--- src/rtl/picc_tx_encoder.sv ---
// ISO/IEC 14443A Type A PICC->PCD bit encoder at 106 kbit/s.
// Turns a handshaked bit stream into Manchester-coded, subcarrier-modulated
// load-modulation drive: SOC (sequence D), one D/E per data bit, then EOC (F).
// Every output except in_ready is a flop. The next-cycle counter and state
// values are computed combinationally, so lm_out reaches its new level on the
// same clock edge that moves the counters.
module picc_tx_encoder #(
  parameter int BIT_LEN  = 128,
  parameter int SUB_HALF = 8
) (
  input  logic clk,
  input  logic rst_n,
  input  logic start,
  input  logic in_data,
  input  logic in_last,
  input  logic in_valid,
  output logic in_ready,
  output logic lm_out,
  output logic idle,
  output logic done,
  output logic underrun
);

  localparam int BW = $clog2(BIT_LEN);
  localparam int SW = $clog2(2 * SUB_HALF);

  localparam logic [BW-1:0] LP_BIT_MAX  = BW'(BIT_LEN - 1);
  localparam logic [BW-1:0] LP_BIT_HALF = BW'(BIT_LEN / 2);
  localparam logic [SW-1:0] LP_SUB_MAX  = SW'(2 * SUB_HALF - 1);
  localparam logic [SW-1:0] LP_SUB_HALF = SW'(SUB_HALF);

  typedef enum logic [1:0] {
    S_IDLE = 2'd0,
    S_SOC  = 2'd1,
    S_DATA = 2'd2,
    S_EOC  = 2'd3
  } state_t;

  state_t        r_state;
  logic [BW-1:0] r_bit_cnt;
  logic [SW-1:0] r_sub_cnt;
  logic          r_bit_val;   // value of the data bit currently on air
  logic          r_last;      // current data bit closes the frame
  logic          r_uflag;     // frame ended through an underrun
  logic          r_lm;
  logic          r_idle;
  logic          r_done;
  logic          r_underrun;

  state_t        w_state_n;
  logic [BW-1:0] w_bit_n;
  logic [SW-1:0] w_sub_n;
  logic          w_bit_val_n;
  logic          w_last_n;
  logic          w_uflag_n;
  logic          w_done_n;
  logic          w_underrun_n;
  logic          w_lm_n;
  logic          w_sample;
  logic          w_in_ready;
  logic          w_sub_on_n;

  // Sample point and the source handshake (no request after the final bit).
  always_comb begin
    w_sample   = 1'b0;
    w_in_ready = 1'b0;
    if ((r_state == S_SOC || r_state == S_DATA) && (r_bit_cnt == LP_BIT_MAX)) begin
      w_sample   = 1'b1;
      w_in_ready = !((r_state == S_DATA) && r_last);
    end else begin
      w_sample   = 1'b0;
      w_in_ready = 1'b0;
    end
  end

  // Next-state, counter and pulse decisions for the frame sequencer.
  always_comb begin
    w_state_n    = r_state;
    w_bit_n      = {BW{1'b0}};
    w_sub_n      = {SW{1'b0}};
    w_bit_val_n  = r_bit_val;
    w_last_n     = r_last;
    w_uflag_n    = r_uflag;
    w_done_n     = 1'b0;
    w_underrun_n = 1'b0;

    if (r_state != S_IDLE) begin
      if (r_bit_cnt == LP_BIT_MAX) begin
        w_bit_n = {BW{1'b0}};
        w_sub_n = {SW{1'b0}};
      end else begin
        w_bit_n = r_bit_cnt + {{(BW-1){1'b0}}, 1'b1};
        if (r_sub_cnt == LP_SUB_MAX) begin
          w_sub_n = {SW{1'b0}};
        end else begin
          w_sub_n = r_sub_cnt + {{(SW-1){1'b0}}, 1'b1};
        end
      end
    end else begin
      w_bit_n = {BW{1'b0}};
      w_sub_n = {SW{1'b0}};
    end

    case (r_state)
      S_IDLE: begin
        if (start) begin
          w_state_n = S_SOC;
          w_last_n  = 1'b0;
          w_uflag_n = 1'b0;
        end else begin
          w_state_n = S_IDLE;
        end
      end
      S_SOC, S_DATA: begin
        if (w_sample) begin
          if ((r_state == S_DATA) && r_last) begin
            w_state_n = S_EOC;
          end else if (in_valid) begin
            w_state_n   = S_DATA;
            w_bit_val_n = in_data;
            w_last_n    = in_last;
          end else begin
            w_state_n    = S_EOC;
            w_uflag_n    = 1'b1;
            w_underrun_n = 1'b1;
          end
        end else begin
          w_state_n = r_state;
        end
      end
      S_EOC: begin
        if (r_bit_cnt == LP_BIT_MAX) begin
          w_state_n = S_IDLE;
          w_done_n  = !r_uflag;
        end else begin
          w_state_n = S_EOC;
        end
      end
      default: begin
        w_state_n = S_IDLE;
      end
    endcase
  end

  // Modulation level for the next cycle: D = subcarrier in first half-bit,
  // E = subcarrier in second half-bit, F = no modulation.
  always_comb begin
    w_lm_n     = 1'b0;
    w_sub_on_n = (w_sub_n < LP_SUB_HALF);
    case (w_state_n)
      S_SOC: begin
        w_lm_n = (w_bit_n < LP_BIT_HALF) && w_sub_on_n;
      end
      S_DATA: begin
        if (w_bit_val_n) begin
          w_lm_n = (w_bit_n < LP_BIT_HALF) && w_sub_on_n;
        end else begin
          w_lm_n = (w_bit_n >= LP_BIT_HALF) && w_sub_on_n;
        end
      end
      default: begin
        w_lm_n = 1'b0;
      end
    endcase
  end

  // State, counters and registered outputs.
  always_ff @(posedge clk or negedge rst_n) begin
    if (!rst_n) begin
      r_state    <= S_IDLE;
      r_bit_cnt  <= {BW{1'b0}};
      r_sub_cnt  <= {SW{1'b0}};
      r_bit_val  <= 1'b0;
      r_last     <= 1'b0;
      r_uflag    <= 1'b0;
      r_lm       <= 1'b0;
      r_idle     <= 1'b1;
      r_done     <= 1'b0;
      r_underrun <= 1'b0;
    end else begin
      r_state    <= w_state_n;
      r_bit_cnt  <= w_bit_n;
      r_sub_cnt  <= w_sub_n;
      r_bit_val  <= w_bit_val_n;
      r_last     <= w_last_n;
      r_uflag    <= w_uflag_n;
      r_lm       <= w_lm_n;
      r_idle     <= (w_state_n == S_IDLE);
      r_done     <= w_done_n;
      r_underrun <= w_underrun_n;
    end
  end

  assign in_ready = w_in_ready;
  assign lm_out   = r_lm;
  assign idle     = r_idle;
  assign done     = r_done;
  assign underrun = r_underrun;

endmodule

--- config.mk ---
export PLATFORM = ihp-sg13g2
export DESIGN_NAME = picc_tx_encoder
export DESIGN_NICKNAME = d
export VERILOG_FILES = /design/src/rtl/picc_tx_encoder.sv
export SDC_FILE = /design/constraint.sdc
export NUM_CORES = 1
export LEC_CHECK = 0
export ABC_AREA = 1
export BUFFER_PORTS_ARGS = -buffer_cell sg13g2_buf_2
export CAP_MARGIN = 20
export CORE_AREA = 20 20 83 86
export CTS_CLUSTER_SIZE = 7
export DETAILED_ROUTE_END_ITERATION = 8
export DIE_AREA = 0 0 103 106
export GPL_TIMING_DRIVEN = 1
export PLACE_DENSITY = 0.76
export SYNTH_ARGS = -nofsm -noshare
export SYNTH_HDL_FRONTEND = slang
export SYNTH_SLANG_ARGS = --single-unit
--- constraint.sdc ---
create_clock -name clk -period 1.3 [get_ports clk]
set_input_delay 0.13 -clock clk [delete_from_list [all_inputs] [get_ports clk]]
set_output_delay 0.13 -clock clk [all_outputs]
set_load 0.05 [all_outputs]
==> qor.tcl, run 1 <==
set qor(outcome) {completed}
set qor(route.antenna.remaining_nets) 0
set qor(ctsRootBufferMaster) {sg13g2_buf_2}
set qor(drt-vias-per-instance) 5.34
set qor(crit_required_ps) 1390
set qor(die_w_um) 103
set qor(finalPower_mw) 1.05
set qor(timing.setup.critical_path_class) {reg -> reg}
set qor(synth.top_cells.by_area) {sg13g2_dfrbpq_1 57%, sg13g2_nand2_1 7.2%, sg13g2_nor2_1 7.2%, sg13g2_inv_1 6.7%, sg13g2_nor3_1 4.2%}
set qor(simple_gate_area_share_of_the_yosys_netlist_pct) 29.3
set qor(route.vias.total) 748
set qor(number_of_violations_of_the_max_capacitance_limit) 0
set qor(worstSkewPairLatency_ps) 200
set qor(setup_viol) 0
set qor(timing.final.crit_share_pct) 97.9
set qor(globalRoute.totalOverflow) 0
set qor(finish.net_count) 145
set qor(detail_route.wirelength_mm) 2.49
set qor(critPathLaunchType) {register}
set qor(cp_max_fo) 4
set qor(synth_mux_area_share_pct) 0
set qor(postSynthNetCount) 118
set qor(hold_fix_buffers_cts) 0
set qor(cell_area_power_density_mw_per_mm2) 532
set qor(area_delta_synth_final_pct) 15.4
set qor(netSwitchingFraction_pct) 13.4
set qor(worst_clock_skew_ps) 4.51
set qor(initial_drt_markers) 48
set qor(timing.slew.headroom_pct) 91.4
set qor(synth_top_flop_cell) {sg13g2_dfrbpq_1}
set qor(routedLengthmetal2_mm) 1.31
set qor(critical-path-max-stage-delay_ps) 210
set qor(synth_xor_xnor_area_share_pct) 0.848
set qor(n_tap_cell) 0
set qor(hold_violations) 0
set qor(route.detailed.wl_per_inst_um) 17.8
set qor(firstDrtPassIters) 4
set qor(synthDominantAreaCellType) {sg13g2_dfrbpq_1}
set qor(rsz_0062_raised_after_global_routing) {true}
set qor(fmax_mhz) 786
set qor(boundaryPins) 11
set qor(wl_metal3_mm) 1.11
set qor(synth_compound_gate_area_share_pct) 5.09
set qor(place_congestion) 0.495
set qor(cts_tree) {built}
set qor(post-route-drc-count) 0
set qor(detailroute.wirelength.metal4_um) 69
set qor(power.combinational.fraction_pct) 1.7
set qor(grt_pass1_wl_mm) 4.20
set qor(report.final.slew_viol_count) 0
set qor(grt_pass1_vias) 787
set qor(std_cell_rows) 16
set qor(critPathCaptureType) {register}
set qor(clock_tree.htree_level_count) 2
set qor(port-buffer-count) 10
set qor(yosys_warnings) 1
set qor(post-synth-top-count-cell) {sg13g2_inv_1}
set qor(clock_sinks) 20
set qor(synth_seq_cells) 20
set qor(max-vdd-ir-drop_uv) 2600
set qor(detailedPlacementHpwl_mm) 1.94
set qor(grt_usage_pct) 3.62
set qor(synth_top_cells_by_count) {21 x sg13g2_inv_1, 20 x sg13g2_dfrbpq_1, 17 x sg13g2_nand2_1, 17 x sg13g2_nor2_1, 8 x sg13g2_nor3_1}
set qor(yosysUniqueCellTypes) 20
set qor(numPlacedInstances) 128
set qor(critical_path.slowest_cell) {sg13g2_dfrbpq_2}
set qor(synth_top_area_share_pct) 57.3
set qor(timing.critical_path.cells) {nand2_2 -> nor3_2 -> nand3_1 -> nor3_2 -> nand3_1 -> buf_1 -> nand2_1 -> nand2_2 -> nor2b_2 -> nor2b_1 -> nand2_1 -> nor2_2}
set qor(critical_path_arrival_ps) 1360
set qor(clk_pin_slew_worst_setup_hold_paths_ps) 60
set qor(clock_tree_buf_depth) 2
set qor(worstHoldPathType) {in -> reg}
set qor(core_region_area_sq_mm) 0.00377
set qor(antennaDiodeCount) 0
set qor(tightestPinTransition_ps) 215
set qor(grt_start_max_net_pins) 9
set qor(initial_antenna_violation_count) 0
set qor(die_area_sq_mm) 0.0109
set qor(synth_comb_area_leader) {simple AND/OR/NAND/NOR gates}
set qor(standby_leakage_power_nw) 119
set qor(sequential_area_share_after_synthesis_pct) 57.3
set qor(finalNonFillerCells) 140
set qor(floorplan.initialDensity_pct) 45.3
set qor(finalCriticalPeriod_ps) 1270
set qor(netlist_instances) 112
set qor(switchingPower_uw) 141
set qor(cell_internal_pwr_uw) 909
set qor(floorplan.die.height_um) 106
set qor(fraction_of_final_layout_cells_sized_beyond_drive_strength_1_pct) 20.7
set qor(cts-buffers-inserted) 5
set qor(sequentialPowerShare_pct) 76.2
set qor(fanout_violations) 0
set qor(share_clk_of_total_power_pct) 22.1
set qor(post_synth_instance_area_sq_mm) 0.00171
set qor(syn-mean-instance-area_sq_um) 15.3
[logic make-up after synthesis]
kind of cell	Yosys count
and+or+nand+nor	59
buffers and inverters	23
DFF	20
AOI/OAI and AO/OA	9
xor gates and xnor gates	1
[timing repair]
action                     in CTS  in global routing
resized for setup               0                  7
setup endpoints to repair       0                  2
setup buffers                   0                  4
[cell usage in the layout, fill, tap and decap left out, drive strengths merged]
cell type	instances
nand2	19
inv	23
o21ai	4
dfrbpq	20
nor2b	2
a21oi	3
nor2	18
nand4	1
nor3	10
buf	28
nand2b	2
nor4	1
a21o	1
xnor2	1
nand3	6
a22oi	1
[power groups by stage]
stage	Combinational (mW)	Sequential (mW)	Clock (mW)
2_1_floorplan	0.00223	0.813	0
3_3_place_gp	0.0168	0.813	0
3_5_place_dp	0.0178	0.813	0
4_1_cts	0.0178	0.799	0.240
5_1_grt	0.0191	0.797	0.271
6_report	0.0174	0.800	0.232
[worst paths after layout]
check / startpoint / to / slack, ps / cells after the start
setup / recovery: r_bit_cnt[0]$_DFF_PN0_ / lm_out$_DFF_PN0_ / 30 / 12
hold / removal: in_last / r_last$_DFFE_PN0P_ / 120 / 3
setup reg to reg: r_bit_cnt[0]$_DFF_PN0_ / lm_out$_DFF_PN0_ / 30 / 12
hold reg to reg: r_uflag$_DFFE_PN0P_ / done$_DFF_PN0_ / 270 / 1
max in group asynchronous: rst_n / r_bit_cnt[0]$_DFF_PN0_ / 840 / 2
min in group asynchronous: rst_n / r_sub_cnt[2]$_DFF_PN0_ / 170 / 1
[worst max-delay path: cells and delay by family, from the launching register on]
family | cells | cell delay (ps)
buffers and inverters | 1 | 110
DFF | 1 | 210
and+or+nand+nor | 11 | 860
[cell type report]
cell class / instances / area (sq um)
Timing Repair Buffer: 20 / 180
Fill cell: 226 / 1800
Clock buffer: 8 / 67.1
Sequential cell: 20 / 985
Multi-Input combinational cell: 69 / 613
Inverter: 23 / 129
[metal layers]
layer   track usage [%]  vias to the layer above  share of wire (%)
Metal2             8.74                      312                 53
Metal5                0                        -                  0
Metal4                0                        0                2.8
Metal3             6.12                       16                 45
Metal1                -                      420                  -
[per-stage QoR]
stage / setup WS [ps] / util [%] / cell area (sq um) / setup TNS [ps] / hold slack [ps]
finish: 27.3 / 52.3 / 1970 / 0 / 121
global route: -49.0 / 52.3 / 1970 / -58.1 / 102
CTS: 50.4 / 50.7 / 1910 / 0 / 113
detailed placement: 73.3 / 48.9 / 1850 / 0 / 257
global placement: 115 / 48.9 / 1850 / 0 / 255
floorplan: -201 / - / 1710 / -250 / 227
[registers in the layout (all words and copies together) (netlist names)]
| register | cells |
|---|---|
| r_state | 2 |
| r_bit_cnt | 7 |
| idle | 1 |
| done | 1 |
| underrun | 1 |
| r_uflag | 1 |
| r_bit_val | 1 |
| r_last | 1 |
| lm_out | 1 |
| r_sub_cnt | 4 |
No activity file was read; power rests on OpenSTA's default activity.
==> run 2, diff against run 1 <==
- RECOVER_POWER: default -> 50
- SETUP_SLACK_MARGIN: default -> 0.3
==> run 2 against run 1 <==
Non-clock buffer count rose by 21; via count rose by 20%; final cell count rose by 15%; hold slack improved by 15 ps; sequential share of layout area fell by 4.9 points; critical path type unchanged; largest power group unchanged; highest routed layer unchanged.
==> qor.tcl, run 2 (synthesis gave the netlist of run 1 again) <==
set qor(finalPower_mw) 1.05 ;# about the same
set qor(floorplan.die.height_um) 106 ;# unchanged
set qor(setup_viol) 0 ;# unchanged
set qor(grt_pass1_wl_mm) 4.87 ;# +16%
set qor(standby_leakage_power_nw) 110 ;# -8.0%
set qor(route.vias.total) 901 ;# +20%
set qor(finalNonFillerCells) 161 ;# +15%
set qor(cell_area_power_density_mw_per_mm2) 477 ;# -10%
set qor(fanout_violations) 0 ;# unchanged
set qor(placed_area_sq_mm) 0.00185 ;# unchanged
set qor(cp_max_fo) 3 ;# -1
set qor(die_w_um) 103 ;# unchanged
set qor(largest_registers) {r_bit_cnt (7), r_sub_cnt (4), r_state (2)}
set qor(critPathCaptureType) {register}
set qor(drt-vias-per-instance) 5.60 ;# +4.7%
set qor(worst_clock_skew_ps) 5.67 ;# +1.16 ps
set qor(fraction_of_final_layout_cells_sized_beyond_drive_strength_1_pct) 29.8 ;# +9.1 points
set qor(stdcell_area_sq_mm) 0.00220 ;# +11%
set qor(floorplan.initialDensity_pct) 45.3 ;# unchanged
set qor(timing.final.crit_share_pct) 99.7 ;# +1.8 points
set qor(layout_commonest_cell) {sg13g2_buf_1}
set qor(timing.setup.critical_path_class) {reg -> reg}
set qor(initial_drt_markers) 102 ;# +110%
set qor(ctsRootBufferMaster) {sg13g2_buf_2}
set qor(detailedPlacementHpwl_mm) 1.94 ;# about the same
set qor(clock_tree_buf_depth) 2 ;# unchanged
set qor(dp_worst_setup_slack_ps) 14.4 ;# -58.9 ps
set qor(die_area_sq_mm) 0.0109 ;# unchanged
set qor(area_delta_synth_final_pct) 28.5
set qor(largest_register_ff_count) 7 ;# unchanged
set qor(route.antenna.remaining_nets) 0 ;# unchanged
set qor(initial_antenna_violation_count) 0 ;# unchanged
set qor(filler_cell_count) 209 ;# -7.5%
set qor(top_register) {r_bit_cnt}
set qor(firstDrtPassIters) 4 ;# unchanged
set qor(grt_start_max_net_pins) 9 ;# unchanged
set qor(clock_sinks) 20 ;# unchanged
set qor(fmax_mhz) 772 ;# -1.8%
set qor(hold-path-cell-count) 3 ;# unchanged
set qor(worstHoldPathType) {in -> reg}
set qor(clock_tree.htree_level_count) 2 ;# unchanged
set qor(worstSkewPairLatency_ps) 190 ;# about the same
set qor(core_region_area_sq_mm) 0.00377 ;# unchanged
set qor(cts-buffers-inserted) 5 ;# unchanged
set qor(grt_pass1_vias) 852 ;# +8.3%
set qor(boundaryPins) 11 ;# unchanged
set qor(critical_path_arrival_ps) 1370 ;# about the same
set qor(detail_route.wirelength_mm) 3.17 ;# +27%
set qor(finish.net_count) 166 ;# +14%
set qor(place_congestion) 0.494 ;# about the same
set qor(finalCriticalPeriod_ps) 1300 ;# +23.0 ps
set qor(outcome) {completed}
set qor(worstHoldEndpoint) {r_last$_DFFE_PN0P_}
set qor(antennaDiodeCount) 0 ;# unchanged
set qor(rsz_0062_raised_after_global_routing) {true}
set qor(hp-start) {in_last}
set qor(reg2reg_path_depth) 11 ;# -1
set qor(tightestPinTransition_ps) 217 ;# +1.73 ps
set qor(globalRoute.totalOverflow) 0 ;# unchanged
set qor(cts_tree) {built}
set qor(critPathLaunchType) {register}
set qor(max-vdd-ir-drop_uv) 3180 ;# +22%
set qor(worstReg2RegStart) {r_bit_cnt[1]$_DFF_PN0_}
set qor(std_cell_rows) 16 ;# unchanged
set qor(port-buffer-count) 10 ;# unchanged
set qor(r2r_setup_slack_ps) 4 ;# -20 ps
set qor(report.final.slew_viol_count) 0 ;# unchanged
set qor(worstReg2RegEnd) {lm_out$_DFF_PN0_}
set qor(numPlacedInstances) 128 ;# unchanged
set qor(hold_fix_buffers_cts) 0 ;# unchanged
set qor(number_of_violations_of_the_max_capacitance_limit) 0 ;# unchanged
set qor(grt_usage_pct) 4.14 ;# +0.52 points
set qor(hold_violations) 0 ;# unchanged
set qor(clk_pin_slew_worst_setup_hold_paths_ps) 60 ;# about the same
set qor(crit_required_ps) 1380 ;# about the same
set qor(timing.slew.headroom_pct) 91.3 ;# about the same
set qor(route.detailed.wl_per_inst_um) 19.7 ;# +11%
set qor(postLayoutSetupSlackWorst_ps) 4.31 ;# -23.0 ps
set qor(n_tap_cell) 0 ;# unchanged
set qor(post-route-drc-count) 0 ;# unchanged
set qor(mostFrequentLayoutCells) {30 x sg13g2_buf_1, 18 x sg13g2_inv_1, 18 x sg13g2_buf_2}
==> run 2: changes by cell type in the layout (fill, tap and decap cells not counted), moves of 3 or more <==
cell	delta
sg13g2_dfrbpq_2	+3
sg13g2_buf_2	+3
sg13g2_dfrbpq_1	-3
sg13g2_a21oi_1	-3
sg13g2_a21oi_2	+3
sg13g2_inv_1	-3
sg13g2_buf_1	+18
sg13g2_inv_2	+3
==> run 2: through the flow <==
| step | setup TNS (ps) | utilization (%) | hold WS (ps) |
|---|---|---|---|
| floorplan | -249 | - | 227 |
| global placement | 0 | 48.9 | 255 |
| detailed placement | 0 | 48.9 | 258 |
| CTS | 0 | 55.5 | 123 |
| global route | -157 | 58.3 | 128 |
| finish | 0 | 58.3 | 136 |
==> run 2: critical path, cell delays in order (launching register included) <==
cell and delay [ps]:
sg13g2_dfrbpq_2 200, sg13g2_nand2_2 60, sg13g2_nor3_2 90, sg13g2_nand3_1 140
sg13g2_nor3_2 140, sg13g2_nand3_1 110, sg13g2_buf_2 110, sg13g2_buf_1 70
sg13g2_nand2_1 50, sg13g2_nand3_1 100, sg13g2_a21oi_2 90, sg13g2_nor2_2 40
==> run 2: cell type report <==
type / instances / area [sq um] / share of cell area, %
Sequential cell: 20 / 991 / 45.0
Multi-Input combinational cell: 69 / 670 / 30.4
Timing Repair Buffer: 41 / 337 / 15.3
Inverter: 23 / 134 / 6.11
Clock buffer: 8 / 67.1 / 3.05
==> run 2: routing by layer <==
| metal | GRT usage, % | up-vias | routed length (um) |
|---|---|---|---|
| Metal3 | 6.12 | 43 | 1230 |
| Metal5 | 0 | - | 0 |
| Metal4 | 0.184 | 0 | 245 |
| Metal2 | 11.0 | 398 | 1700 |
| Metal1 | - | 460 | - |
==> run 2: power breakdown <==
group	switching [mW]	internal, mW	total (mW)
clock	0.129	0.102	0.231
combinational	0.0116	0.00592	0.0175
sequential	0	0.801	0.801
==> run 2: worst max-delay path by stage <==
stage,to,cells past startpoint,start,slack (ps)
global placement,lm_out$_DFF_PN0_,11,r_bit_cnt[1]$_DFF_PN0_,120
detailed placement,lm_out$_DFF_PN0_,10,r_bit_cnt[1]$_DFF_PN0_,10
finish,lm_out$_DFF_PN0_,11,r_bit_cnt[1]$_DFF_PN0_,4
global route,lm_out$_DFF_PN0_,11,r_bit_cnt[3]$_DFF_PN0_,-120
CTS,lm_out$_DFF_PN0_,11,r_bit_cnt[1]$_DFF_PN0_,60
floorplan,lm_out$_DFF_PN0_,10,r_bit_cnt[0]$_DFF_PN0_,-200
==> run 2: timing repair <==
action / CTS / global route
setup endpoints to repair: 9 / 16
cloned: 0 / 0
gates resized for setup: 8 / 20
hold endpoints to repair: 0 / 0
pin swaps: 7 / 7
setup buffers: 20 / 5
==> run 3, diff against run 2 <==
==> constraint.sdc (replaced) <==
create_clock -name clk -period 1.3 [get_ports clk]
set_input_delay 0.195 -clock clk [delete_from_list [all_inputs] [get_ports clk]]
set_output_delay 0.195 -clock clk [all_outputs]
set_load 0.05 [all_outputs]
==> run 3 against run 2 <==
Critical path depth unchanged; design area shrank 2.7%; clock skew fell by 0.68 ps; register-to-register slack about the same; hold slack better by 62 ps; die area is the same; count of clock-buffer cells in the layout unchanged; core utilization down 1.6 points; clock power hardly changed; maximum frequency up 0.70%; global-route usage shrank 0.19 points; routed wire length down 7.1%; largest cell class unchanged; highest routed layer unchanged.
==> qor.tcl, run 3 (synthesis gave the netlist of run 1 again) <==
set qor(fanout_violations) 0 ;# unchanged
set qor(area_delta_synth_final_pct) 25.0
set qor(finalHoldWorstSlack_ps) 198 ;# +62.4 ps
set qor(critical_path_arrival_ps) 1360 ;# about the same
set qor(finalNonFillerCells) 153 ;# -5.0%
set qor(crit_required_ps) 1380 ;# about the same
set qor(dp_worst_setup_slack_ps) 14.4 ;# unchanged
set qor(fmax_mhz) 777 ;# +0.70%
set qor(std_cell_rows) 16 ;# unchanged
set qor(boundaryPins) 11 ;# unchanged
set qor(largest_registers) {r_bit_cnt (7), r_sub_cnt (4), r_state (2)}
set qor(filler_cell_count) 214 ;# +2.4%
set qor(clock_tree.htree_level_count) 2 ;# unchanged
set qor(cts-buffers-inserted) 5 ;# unchanged
set qor(worstHoldPathType) {in -> reg}
set qor(report.final.slew_viol_count) 0 ;# unchanged
set qor(finish.net_count) 158 ;# -4.8%
set qor(standby_leakage_power_nw) 112 ;# +2.3%
set qor(postLayoutSetupSlackWorst_ps) 13.3 ;# +9.00 ps
set qor(layout_commonest_cell) {sg13g2_buf_1}
set qor(floorplan.initialDensity_pct) 45.3 ;# unchanged
set qor(floorplan.die.height_um) 106 ;# unchanged
set qor(worst_clock_skew_ps) 5.00 ;# -0.679 ps
set qor(clock_sinks) 20 ;# unchanged
set qor(largest_register_ff_count) 7 ;# unchanged
set qor(die_area_sq_mm) 0.0109 ;# unchanged
set qor(rsz_0062_raised_after_global_routing) {true}
set qor(timing.setup.critical_path_class) {reg -> reg}
set qor(route.vias.total) 828 ;# -8.1%
set qor(fraction_of_final_layout_cells_sized_beyond_drive_strength_1_pct) 28.1 ;# -1.7 points
set qor(core_region_area_sq_mm) 0.00377 ;# unchanged
set qor(route.antenna.remaining_nets) 0 ;# unchanged
set qor(mostFrequentLayoutCells) {24 x sg13g2_buf_1, 19 x sg13g2_inv_1, 15 x sg13g2_nor2_1, 15 x sg13g2_buf_2}
set qor(die_w_um) 103 ;# unchanged
set qor(cell_area_power_density_mw_per_mm2) 490 ;# +2.7%
set qor(port-buffer-count) 10 ;# unchanged
set qor(firstDrtPassIters) 4 ;# unchanged
set qor(clock_tree_buf_depth) 2 ;# unchanged
set qor(globalRoute.totalOverflow) 0 ;# unchanged
set qor(critPathLaunchType) {register}
set qor(timing.final.crit_share_pct) 99.0 ;# -0.69 points
set qor(clk_pin_slew_worst_setup_hold_paths_ps) 60 ;# about the same
set qor(grt_usage_pct) 3.95 ;# -0.19 points
set qor(number_of_violations_of_the_max_capacitance_limit) 0 ;# unchanged
set qor(total_area_of_multi_input_combinational_cells_sq_um) 659 ;# -1.6%
set qor(initial_drt_markers) 69 ;# -32%
set qor(ctsRootBufferMaster) {sg13g2_buf_2}
set qor(cts_tree) {built}
set qor(route.detailed.wl_per_inst_um) 19.2 ;# -2.2%
set qor(antennaDiodeCount) 0 ;# unchanged
set qor(hold_violations) 0 ;# unchanged
set qor(grt_pass1_vias) 820 ;# -3.8%
set qor(setup-tns-final_ps) 0 ;# unchanged
set qor(detail_route.wirelength_mm) 2.94 ;# -7.1%
set qor(grt_pass1_wl_mm) 4.64 ;# -4.9%
set qor(hold_fix_buffers_cts) 0 ;# unchanged
set qor(initial_antenna_violation_count) 0 ;# unchanged
set qor(tightestPinTransition_ps) 217 ;# unchanged
set qor(layout.core_utilization_pct) 56.7 ;# -1.6 points
set qor(post-route-drc-count) 0 ;# unchanged
set qor(max-vdd-ir-drop_uv) 3180 ;# -0.14%
set qor(seqCellArea_sq_um) 991 ;# unchanged
set qor(outcome) {completed}
set qor(detailedPlacementHpwl_mm) 1.94 ;# unchanged
set qor(numPlacedInstances) 128 ;# unchanged
set qor(critPathCaptureType) {register}
set qor(drt-vias-per-instance) 5.41 ;# -3.3%
set qor(top_register) {r_bit_cnt}
set qor(worstSkewPairLatency_ps) 190 ;# about the same
set qor(grt_start_max_net_pins) 9 ;# unchanged
set qor(finalCriticalPeriod_ps) 1290 ;# -9.00 ps
set qor(place_congestion) 0.494 ;# unchanged
set qor(n_tap_cell) 0 ;# unchanged
set qor(cp_max_fo) 3 ;# unchanged
set qor(timing.slew.headroom_pct) 91.3 ;# unchanged
set qor(setup_viol) 0 ;# unchanged
[run 3: changes by cell type in the layout (fill, tap and decap cells not counted), moves of 2 or more]
cell,before,now
sg13g2_a21oi_1,0,2
sg13g2_a21oi_2,3,1
sg13g2_buf_1,30,24
sg13g2_buf_2,18,15
[run 3: final cells by class]
type / count / area share (%)
clock buffer: 8 / 3.14
inverter: 23 / 6.19
multi-input combinational: 69 / 30.8
sequential: 20 / 46.3
timing repair buffer: 33 / 13.6
[run 3: timing repair]
item / in CTS / in global routing
gates resized for setup: 9 / 13
setup buffers: 12 / 5
endpoints found under the setup margin: 9 / 16
pin swaps: 4 / 9
[run 3: metrics by stage]
stage          instance area, sq um  total power, mW
4_1_cts                        2040             1.05
3_5_place_dp                   1850            0.830
6_report                       2140             1.05
5_1_grt                        2140             1.08
2_1_floorplan                  1710            0.815
3_3_place_gp                   1850            0.830
[run 3: worst paths after layout]
kind | startpoint | end | slack, ps | depth (start not counted)
max | r_bit_cnt[1]$_DFF_PN0_ | lm_out$_DFF_PN0_ | 10 | 11
min reg2reg | r_uflag$_DFFE_PN0P_ | done$_DFF_PN0_ | 280 | 1
max in group asynchronous | rst_n | r_bit_cnt[2]$_DFF_PN0_ | 700 | 2
min in group asynchronous | rst_n | r_sub_cnt[2]$_DFF_PN0_ | 340 | 1
max reg2reg | r_bit_cnt[1]$_DFF_PN0_ | lm_out$_DFF_PN0_ | 10 | 11
min | in_last | r_last$_DFFE_PN0P_ | 200 | 3
[run 3: layer usage]
metal / track usage, % / vias up / wire, um
Metal4: 0 / 0 / 199
Metal5: 0 / - / 0
Metal3: 6.19 / 36 / 1210
Metal1: - / 444 / -
Metal2: 10.2 / 348 / 1540
[run 3: power breakdown]
part / total (mW) / internal, mW / switching, mW
Combinational: 0.0171 / 0.00592 / 0.0112
Clock: 0.230 / 0.102 / 0.128
Sequential: 0.801 / 0.801 / 0
Total: 1.05 / 0.909 / 0.139
[run 3: worst max-delay path: stages, from the launching register on]
cell and delay, ps:
sg13g2_dfrbpq_2 200, sg13g2_nand2_2 60, sg13g2_nor3_2 90, sg13g2_nand3_1 140
sg13g2_nor3_2 140, sg13g2_nand3_1 120, sg13g2_buf_2 120, sg13g2_buf_1 70
sg13g2_nand2_1 40, sg13g2_nand3_1 90, sg13g2_a21oi_2 80, sg13g2_nor2_2 40
